## src/rtl/round_judge.sv

```systemverilog
// round_judge: five-probe ball safety judge with round timer; define ROUND_JUDGE_GRACE_EN for a start-of-round miss grace window.
module round_judge #(
    parameter int SCREEN_WIDTH  = 400,
    parameter int SCREEN_HEIGHT = 600,
    parameter int BALL_RADIUS   = 10,
    parameter int ROUND_FRAMES  = 600,
    parameter int MISS_LIMIT    = 3,
    parameter int SAFE_LATENCY  = 1,
    parameter int GRACE_FRAMES  = 30
) (
    input  logic                              clk,
    input  logic                              arst,
    input  logic                              i_round_start,
    input  logic                              i_pause,
    input  logic                              i_frame_start,
    input  logic [$clog2(SCREEN_WIDTH)-1:0]   i_x,
    input  logic [$clog2(SCREEN_HEIGHT)-1:0]  i_y,
    input  logic                              i_is_safe,
    input  logic [$clog2(SCREEN_WIDTH)-1:0]   i_ball_x,
    input  logic [$clog2(SCREEN_HEIGHT)-1:0]  i_ball_y,
    output logic                              o_round_ended,
    output logic                              o_is_win,
    output logic [$clog2(ROUND_FRAMES+1)-1:0] o_time_left,
    output logic [$clog2(MISS_LIMIT+1)-1:0]   o_miss_cnt
);
    localparam int XW = $clog2(SCREEN_WIDTH);
    localparam int YW = $clog2(SCREEN_HEIGHT);
    localparam int TW = $clog2(ROUND_FRAMES+1);
    localparam int MW = $clog2(MISS_LIMIT+1);

    typedef enum logic [1:0] {IDLE, RUNNING, PAUSED, DONE} state_t;
    state_t state, state_nxt;

    logic [XW-1:0] bx;
    logic [YW-1:0] by;
    logic [4:0] flags, hit;
    logic [4:0][XW-1:0] px;
    logic [4:0][YW-1:0] py;
    logic [SAFE_LATENCY-1:0][XW-1:0] dx;
    logic [SAFE_LATENCY-1:0][YW-1:0] dy;
    logic first, run, fs_run, eval, in_grace, miss_any, lose, win_now;
    logic [TW-1:0] time_nxt;
    logic [MW-1:0] miss_nxt;

    assign run    = state == RUNNING && !i_pause && !i_round_start;
    assign fs_run = run && i_frame_start;
    assign eval   = fs_run && !first;

    // Probes: centre, left, right, up, down, clamped to the screen
    always_comb begin
        px = {5{bx}};
        py = {5{by}};
        px[1] = int'(bx) < BALL_RADIUS ? '0 : XW'(int'(bx) - BALL_RADIUS);
        px[2] = int'(bx) + BALL_RADIUS > SCREEN_WIDTH - 1 ? XW'(SCREEN_WIDTH - 1) : XW'(int'(bx) + BALL_RADIUS);
        py[3] = int'(by) < BALL_RADIUS ? '0 : YW'(int'(by) - BALL_RADIUS);
        py[4] = int'(by) + BALL_RADIUS > SCREEN_HEIGHT - 1 ? YW'(SCREEN_HEIGHT - 1) : YW'(int'(by) + BALL_RADIUS);
        for (int k = 0; k < 5; k++)
            hit[k] = dx[SAFE_LATENCY-1] == px[k] && dy[SAFE_LATENCY-1] == py[k];
    end

`ifdef ROUND_JUDGE_GRACE_EN
    localparam int GW = $clog2(GRACE_FRAMES+1);
    logic [GW-1:0] grace_cnt;
    assign in_grace = grace_cnt < GW'(GRACE_FRAMES);
    always_ff @(posedge clk or posedge arst) begin
        if (arst)
            grace_cnt <= '0;
        else if (i_round_start)
            grace_cnt <= '0;
        else if (eval && in_grace)
            grace_cnt <= grace_cnt + 1'b1;
    end
`else
    assign in_grace = GRACE_FRAMES < 0;
`endif

    always_ff @(posedge clk or posedge arst) begin
        if (arst)
            state <= IDLE;
        else
            state <= state_nxt;
    end

    always_comb begin
        state_nxt = i_round_start ? RUNNING :
                    state == RUNNING ? (i_pause ? PAUSED : lose || win_now ? DONE : RUNNING) :
                    state == PAUSED && !i_pause ? RUNNING : state;
    end

    // Loss is checked first so a frame that both exhausts the timer and hits the limit loses
    always_comb begin
        miss_any = !(&flags) && !in_grace;
        miss_nxt = !eval ? o_miss_cnt : !miss_any ? '0 :
                   o_miss_cnt == MW'(MISS_LIMIT) ? o_miss_cnt : o_miss_cnt + 1'b1;
        time_nxt = eval && o_time_left != '0 ? o_time_left - 1'b1 : o_time_left;
        lose     = eval && miss_nxt == MW'(MISS_LIMIT);
        win_now  = eval && !lose && time_nxt == '0;
    end

    always_ff @(posedge clk or posedge arst) begin
        if (arst) begin
            o_time_left   <= '0;
            o_miss_cnt    <= '0;
            o_is_win      <= 1'b0;
            o_round_ended <= 1'b0;
            first         <= 1'b0;
        end else if (i_round_start) begin
            o_time_left   <= TW'(ROUND_FRAMES);
            o_miss_cnt    <= '0;
            o_is_win      <= 1'b0;
            o_round_ended <= 1'b0;
            first         <= 1'b1;
        end else begin
            o_time_left   <= time_nxt;
            o_miss_cnt    <= miss_nxt;
            o_is_win      <= o_is_win || win_now;
            o_round_ended <= lose || win_now;
            if (fs_run)
                first <= 1'b0;
        end
    end

    always_ff @(posedge clk or posedge arst) begin
        if (arst) begin
            dx    <= '0;
            dy    <= '0;
            bx    <= '0;
            by    <= '0;
            flags <= '1;
        end else begin
            dx[0] <= i_x;
            dy[0] <= i_y;
            for (int i = 1; i < SAFE_LATENCY; i++) begin
                dx[i] <= dx[i-1];
                dy[i] <= dy[i-1];
            end
            if (i_frame_start) begin
                bx <= i_ball_x;
                by <= i_ball_y;
            end
            flags <= i_round_start || i_frame_start ? '1 :
                     run ? flags & ~(hit & {5{!i_is_safe}}) : flags;
        end
    end
endmodule
```

## config.mk

```make
export PLATFORM = ihp-sg13g2
export DESIGN_NAME = round_judge
export DESIGN_NICKNAME = d
export VERILOG_FILES = /design/src/rtl/round_judge.sv
export SDC_FILE = /design/constraint.sdc
export NUM_CORES = 1
export LEC_CHECK = 0
export BUFFER_PORTS_ARGS = -buffer_cell sg13g2_buf_2
export CORE_ASPECT_RATIO = 0.8
export CORE_MARGIN = 18
export CORE_UTILIZATION = 45
export CTS_CLUSTER_DIAMETER = 120
export DETAILED_ROUTE_END_ITERATION = 8
export SLEW_MARGIN = 10
export SYNTH_ARGS = -nofsm -noshare
export SYNTH_HDL_FRONTEND = slang
export SYNTH_SLANG_ARGS = --single-unit
```

## constraint.sdc

```tcl
create_clock -name clk -period 2.6 [get_ports clk]
set_input_delay 0.39 -clock clk [delete_from_list [all_inputs] [get_ports clk]]
set_output_delay 0.39 -clock clk [all_outputs]
set_load 0.005 [all_outputs]
```

**Word level (Yosys, flattened, before mapping)**

Cells that the tools add are included.

- Add/sub/neg operators: 6
- Magnitude comparators: 4
- Eq/ne operators: 10
- Muxes and demuxes: 21
- Bitwise logic cells: 3
- Reduce and logical (&&, ||, !) cells: 28

Operators by type and width:

| cell | number |
|---|---|
| $mux 10 | 4 |
| $gt 32x10->1 const B | 1 |
| $gt 32x11->1 const B | 1 |
| $eq 10x10->1 | 3 |
| $eq 9x9->1 | 3 |
| $mux 2 | 9 |
| $mux 9 | 2 |
| $logic_and 1x1->1 | 14 |
| $add 10x4->11 const B | 1 |
| $add 9x4->10 const B | 1 |
| $and 5x5->5 | 2 |
| $logic_not 10->1 | 1 |
| $lt 10x4->1 const B | 1 |
| $mux 5 | 2 |
| $reduce_bool 10->1 | 1 |
| $sub 10x1->10 const B | 1 |
| $sub 10x4->10 const B | 1 |
| $lt 9x4->1 const B | 1 |
| $sub 9x4->9 const B | 1 |
| $eq 2x2->1 const B | 3 |
| $logic_not 1->1 | 5 |
| $not 5->5 | 1 |
| $reduce_and 5->1 | 1 |
| $mux 1 | 4 |
| 5 further kinds | 8 |

- Bits in registers: 60
- Bits of input ports: 44
- Output and inout port bits: 14

**Longest topological paths before layout**

Gate-level depths: netlist of run 1.

- Depth in word-level cells: 16
- Gate-level depth with buffers: 8

**Worst setup path before layout of run 1**

No wires, ideal clock.

- Path kind: input port to flip-flop
- Start point: in i_frame_start
- End point: reg state[1]
- Setup time: 127 ps
- Arrival time: 1,287 ps
- Data required time: 2,473 ps
- Slack: 1,185 ps
- Stages on the path: 8
- Path buffers: 2
- Cell sequence: buf_1 > and2_1 > nand3_1 > buf_2 > nor3_1 > mux2_1 > or3_1 > a22oi_1

- Cells in the longest elaborated chain, start to end: 13

RTL lines:

| element | RTL line | text |
|---|---|---|
| start: declaration | 15 | `input logic i_frame_start,` |
| $logic_and 1x1->1 * | 46 | `assign fs_run = run && i_frame_start;` |
| $logic_and 1x1->1 * | 47 | `assign eval = fs_run && !first;` |
| $mux 2 | 93 | `miss_nxt = !eval ? o_miss_cnt : !miss_any ? '0 :` |
| $eq 2x2->1 | 96 | `lose = eval && miss_nxt == MW'(MISS_LIMIT);` |
| $logic_and 1x1->1 | 96 |  |
| $logic_not 1->1 | 97 | `win_now = eval && !lose && time_nxt == '0;` |
| $logic_and 1x1->1 (2 in a row) | 97 |  |
| $logic_or 1x1->1 * | 86 | `state == RUNNING ? (i_pause ? PAUSED : lose \|\| win_now ? DONE : RUNNING) :` |
| $mux 2 * (3 in a row) | 86 |  |
| $mux 2 * | 85 | `state_nxt = i_round_start ? RUNNING :` |
| end signal: assignment | 81 | `state <= state_nxt;` |
| end: declaration | 32 | `state_t state, state_nxt;` |

Mark *: on every way between the ends. The rest lies on a longest branch, timed or not.
A chain may end at the register's enable or synchronous reset.

**Worst setup path after layout of run 1**

- Start point: reg by[6]
- End point: reg flags[1]

- Cells in the longest elaborated chain, start to end: 7

RTL lines:

| element | RTL line | text |
|---|---|---|
| start: declaration | 35 | `logic [YW-1:0] by;` |
| start signal: assignment | 139 | `by <= i_ball_y;` |
| $eq 10x10->1 | 58 | `hit[k] = dx[SAFE_LATENCY-1] == px[k] && dy[SAFE_LATENCY-1] == py[k];` |
| $logic_and 1x1->1 | 58 |  |
| $and 5x5->5 | 142 | `run ? flags & ~(hit & {5{!i_is_safe}}) : flags;` |
| $not 5->5 | 142 |  |
| $and 5x5->5 | 142 |  |
| $mux 5 | 142 |  |
| $mux 5 | 141 | `flags <= i_round_start \|\| i_frame_start ? '1 :` |
| end signal: assignment | 141 |  |
| end: declaration | 36 | `logic [4:0] flags, hit;` |

No other way between the ends. The select of a mux whose other input is x is not followed.

==> flow_summary_export.csv, run 1 <==
group,metric,value,unit
setup_path,worstSetupEndpointType,"register",
drt,firstDrtPassIters,4,
drt,initialDrtViolationCount,442,
sta,min_period,1.59,ns
synthesis,synth_most_common_cell,"dfrbpq_1",
finish,nFillCells,991,
floorplan,die_h,154,um
synthesis,syn_area,7860,um2
status,violations,"fanout limit",
clock_tree,cts_hold_buf,0,
clock_tree,clk-insertion-delay-late,0.30,ns
drt,metal2_length,7670,um
sta,rsz0062_at_grt,"false",
setup_path,worstSetupPathType,"reg -> reg",
synthesis,yosysSeqAreaShare,0.374,
clock_tree,cts_max_level,4,
placed_design,dpl.hpwl,12200,um
global_route,grt_overflow,0,
finish,nets,654,
pwr,power.leakage,578,nW
hold_path,min_to,"dx[7]",
synthesis,ys_top_cells_by_count,"dfrbpq_1, o21ai_1, nand2_1, a21oi_1, nor2_1",
clock_tree,cts.path.max_buffers,2,
setup_path,slowest_delay,0.27,ns
setup_path,r2r-start,"by[6]",
sta,worst_pin_slew,0.453,ns
finish,diodes,0,
drt,drtAntennaViolNets,0,
global_route,grt_pass1_wl,25500,um
setup_path,reg2reg_slack,1.01,ns
synthesis,syn_nets,586,
floorplan,io_pins,58,
setup_path,critical_path.top_delay_family,"simple AND/OR/NAND/NOR gates",
synthesis,yosys_most_used_dff,"dfrbpq_1",
placed_design,place.gp.congestion,0.492,
global_route,grt_usage,0.0780,
pwr,peakVddDrop,2.59,mV
drt,vias,4045,
sta,timing.fmax,0.630,GHz
floorplan,die_w,184,um
synthesis,netlist_instances,542,
placed_design,port_buffers,57,
global_route,grt_max_degree,17,
sta,report.final.slew_viol_count,0,
sta,hold_viol,0,
clock_tree,clock_sinks,60,
sta,setup_viol,0,
sta,timing.setup.tns,0,ns
setup_path,path_cells,"buf_1, xnor2_1, nand3_1, nor4_1, nand3_1, nor4_1, a21o_1",
drt,drcViolationCount,0,
hold_path,min_from,"i_x[7]",
pwr,powerDensity,332,nW/um2
synthesis,yosys.area.top_type,"dfrbpq_1",
sta,slew_headroom,0.819,
floorplan,core,17300,um2
finish,syn_to_final_growth,12.8,%
hold_path,worstHoldPathCells,1,
floorplan,rows,31,
drt,wl_metal4,399,um
drt,wire_per_inst,25.8,um
setup_path,crit_path_start_kind,"register",
clock_tree,ctsResizeCount,0,
finish,post-route-cell-area,8870,um2
floorplan,nWellTaps,0,
floorplan,die_area,28300,um2
finish,drive_gt1_frac,0.132,
status,status,"finished, violations left",
synthesis,syn_area_per_cell,14.5,um2
clock_tree,root_buffer,"buf_8",
clock_tree,cts_buffers,17,
synthesis,synth.distinct_cells,32,
global_route,antenna_found_initial,0,
setup_path,rr_worst_depth,7,
drt,wl,15800,um
sta,layout_worst_path_cycle_share,0.611,
setup_path,required,2.78,ns
sta,worst_slack,1.01,ns
drt,wl_metal3,7730,um
sta,skew,0.00844,ns
setup_path,crit_slowest_cell,"xnor2_1",
setup_path,cp_max_fo,8,
setup_path,worst-path-stages,7,
synthesis,synth.top_cell.area_share,0.374,
clock_tree,cts.reportedPaths.clkPinSlew,0.03,ns
sta,drv_fanout,1,
placed_design,place_area,8100,um2
global_route,first_global_vias,4149,
clock_tree,cts_tree,"done",
setup_path,r2r_end,"flags[1]",
floorplan,start_util,0.455,
drt,via_per_inst,6.61,
setup_path,crit_arrival,1.76,ns
setup_path,cp_num_buf_inv,1,
hold_path,min_path_type,"in -> reg",
placed_design,place_ws,0.996,ns
synthesis,synth-warning-count,1,
clock_tree,cts_setup_buffers,0,
flow_run,maxCapViolCount,0,
synthesis,ys_seq_elements,60,
synthesis,synth_area_leaders,"dfrbpq_1, o21ai_1, mux2_1",
through the flow:
step / power, mW / util / hold WS [ns] / std cells
2_1_floorplan: 1.61 / - / 0.261 / 542
3_3_place_gp: 1.66 / 0.469 / 0.279 / 591
5_1_grt: 3.06 / 0.514 / 0.137 / 612
4_1_cts: 2.96 / 0.514 / 0.164 / 612
3_5_place_dp: 1.67 / 0.469 / 0.281 / 591
6_report: 2.95 / 0.514 / 0.178 / 612
layer usage:
layer | part of all wire | vias to the layer above | track usage
Metal1 | - | 2073 | -
Metal2 | 0.49 | 1870 | 0.185
Metal3 | 0.49 | 102 | 0.133
Metal4 | 0.025 | 0 | 0
Metal5 | 0 | - | 0
worst reg2reg max path: cells and delay by family, from the launching register on:
| kind | cells | stage delay (ns) |
|---|---|---|
| buffers and inverters | 1 | 0.19 |
| DFF | 1 | 0.24 |
| and+or+nand+nor | 4 | 0.62 |
| AOI/OAI and AO/OA | 1 | 0.13 |
| xor gates and xnor gates | 1 | 0.27 |
report_power, final:
part	switching, mW	internal [mW]	total [mW]
Combinational	0.199	0.152	0.352
Clock	0.356	0.924	1.28
Sequential	0.0441	1.27	1.32
Total	0.599	2.35	2.95
worst max-delay path by stage:
stage	from	end	slack [ns]
2_1_floorplan	arst	bx[0]	0.95
3_3_place_gp	i_pause	o_is_win	1.02
3_5_place_dp	i_frame_start	by[5]	1.0
4_1_cts	by[6]	flags[1]	1.02
5_1_grt	by[6]	flags[1]	0.86
6_report	by[6]	flags[1]	1.01
layout make-up:
cell class / instances / area [um2] / area share
Sequential cell: 60 / 2940 / 0.331
Multi-Input combinational cell: 408 / 4210 / 0.475
Timing Repair Buffer: 96 / 802 / 0.0904
Clock buffer: 17 / 749 / 0.0845
Inverter: 27 / 147 / 0.0166
Clock inverter: 4 / 21.8 / 0.00245
logic make-up (layout without fill, tap and decap cells):
| logic type | Yosys count | after routing | synth area share |
|---|---|---|---|
| AND/OR/NAND/NOR | 247 | 247 | 0.295 |
| buffers and inverters | 74 | 144 | 0.0905 |
| flip-flops | 60 | 60 | 0.374 |
| XOR/XNOR | 27 | 27 | 0.0498 |
| AO/OA/AOI/OAI | 115 | 115 | 0.147 |
| multiplexers | 19 | 19 | 0.0438 |
cells in the final DEF (no fill, tap or decap), types with 9 or more instances in the layout:
cell / count
dfrbpq_1: 60
buf_2: 58
o21ai_1: 47
buf_1: 38
nand2_1: 37
a21oi_1: 36
inv_1: 31
nor2_1: 31
nor2b_1: 27
nand3_1: 24
nand2b_1: 23
xnor2_1: 21
mux2_1: 19
nor3_1: 17
nand4_1: 17
or2_1: 16
buf_16: 16
nor4_1: 15
a21o_1: 13
a22oi_1: 11
and2_1: 10
or4_1: 9
registers in the layout, summed over array words and instances (netlist names):
signal         flops
o_round_ended      1
bx                 9
state              2
o_miss_cnt         2
dx                 9
dy                10
first              1
by                10
o_is_win           1
flags              5
o_time_left       10
No activity file was read; power rests on OpenSTA's default activity.
==> run 2, diff against run 1 <==
==> constraint.sdc (replaced) <==
create_clock -name clk -period 1.51 [get_ports clk]
set_input_delay 0.2265 -clock clk [delete_from_list [all_inputs] [get_ports clk]]
set_output_delay 0.2265 -clock clk [all_outputs]
set_load 0.005 [all_outputs]
==> flow_summary_export.csv, run 2 (synthesis results as in run 1) <==
group,metric,value,unit
pwr,internal_power,4.08,mW
sta,slew_headroom,0.821,
setup_path,critical_path.top_delay_family,"simple AND/OR/NAND/NOR gates",
clock_tree,cts.reportedPaths.clkPinSlew,0.03,ns
pwr,peakVddDrop,12.8,mV
sta,setup_viol,0,
floorplan,die_h,154,um
setup_path,worstSetupEndpointType,"register",
placed_design,place_ws,0.0847,ns
clock_tree,cts.path.max_buffers,2,
setup_path,worstSetupPathType,"reg -> reg",
drt,firstDrtPassIters,5,
finish,utilization,0.541,
clock_tree,cts_tree,"done",
setup_path,required,1.69,ns
finish,final_common_cell,"buf_2",
setup_path,crit_arrival,1.60,ns
sta,hold_viol,0,
pwr,switching_power,1.05,mW
sta,layout_worst_path_cycle_share,0.943,
sta,min_period,1.42,ns
finish,nets,693,
pwr,power,5.13,mW
sta,timing.fmax,0.702,GHz
sta,timing.setup.tns,0,ns
finish,diodes,0,
global_route,grt_usage,0.0810,
floorplan,die_w,184,um
clock_tree,cts_buffers,17,
global_route,grt_max_degree,17,
floorplan,die_area,28300,um2
clock_tree,cts_max_level,4,
setup_path,crit_slowest_cell,"nor4_1",
global_route,grt_overflow,0,
setup_path,cp_max_fo,6,
floorplan,io_pins,58,
placed_design,place.gp.congestion,0.518,
sta,worst_slack,0.0856,ns
clock_tree,clk-insertion-delay-late,0.29,ns
hold_path,min_path_type,"in -> reg",
clock_tree,root_buffer,"buf_8",
clock_tree,clock_sinks,60,
setup_path,crit_path_start_kind,"register",
drt,vias,4213,
pwr,clock_power_share,0.429,
drt,via_per_inst,6.47,
setup_path,cp_num_buf_inv,1,
status,status,"finished, violations left",
pwr,power.leakage,551,nW
sta,worst_hold_slack,0.0225,ns
drt,drcViolationCount,0,
floorplan,nWellTaps,0,
pwr,powerDensity,549,nW/um2
placed_design,port_buffers,57,
global_route,grt_pass1_wl,26400,um
pwr,p_seq_frac,0.442,
drt,initialDrtViolationCount,351,
global_route,first_global_vias,4269,
drt,wire_per_inst,25.1,um
sta,worst_pin_slew,0.449,ns
drt,wl,16400,um
status,violations,"fanout limit",
sta,rsz0062_at_grt,"false",
finish,syn_to_final_growth,18.9,%
pwr,p_comb_frac,0.129,
global_route,antenna_found_initial,0,
finish,top_regs,"by x10, dy x10, o_time_left x10",
flow_run,maxCapViolCount,0,
floorplan,start_util,0.455,
placed_design,dpl.hpwl,12800,um
floorplan,core,17300,um2
sta,drv_fanout,1,
pwr,switching_share,0.204,
setup_path,slowest_delay,0.27,ns
setup_path,crit_top_cell,"nor4_1",
floorplan,rows,31,
finish,layout_common_cells,"buf_2, dfrbpq_1, buf_1",
drt,drtAntennaViolNets,0,
finish,drive_gt1_frac,0.143,
setup_path,path_cells,"nor4_1, buf_1, nand2_1, mux2_1, nand4_1, nor4_1, a21o_1",
sta,skew,0.00564,ns
sta,report.final.slew_viol_count,0,
## run 2: path summary, 6_finish.rpt
kind,startpoint,end,slack (ns),cells past startpoint
min,i_y[0],dy[0],0.02,1
max,bx[4],flags[1],0.09,7
max in group asynchronous,arst,by[2],0.86,4
max reg2reg,bx[4],flags[1],0.09,7
min reg2reg,flags[2],flags[2],0.29,2
min in group asynchronous,arst,by[7],0.37,2
## run 2: area by class of cell
cell class	count	area, um2
sequential	60	2940
multi-input combinational	408	4230
fill	987	7920
timing repair buffer	135	1260
clock inverter	4	21.8
clock buffer	17	749
inverter	27	147
## run 2: what timing repair did
item,CTS,global route
resized for setup,0,3
hold buffers,0,15
endpoints found under the setup margin,0,4
endpoints found under the hold margin,0,15
setup buffers,0,1
## run 2: power by group through the flow
stage	clock network, mW	logic, mW	registers, mW
global route	2.31	0.729	2.28
finish	2.20	0.661	2.27
floorplan	0	0.534	2.23
detailed placement	0	0.621	2.28
global placement	0	0.612	2.28
CTS	2.24	0.625	2.27
## run 2: metal layers
metal,part of all wire,up-vias,track usage,routed length (um)
Metal5,0.0025,-,0,41
Metal3,0.47,157,0.137,7770
Metal4,0.039,4,0.000319,632
Metal1,-,2156,-,-
Metal2,0.48,1896,0.193,7930
## run 2: metrics by stage
stage,instance area (um2),std cells
6_report,9350,651
5_1_grt,9350,651
4_1_cts,9070,635
3_5_place_dp,8300,614
3_3_place_gp,8300,614
2_1_floorplan,7860,542
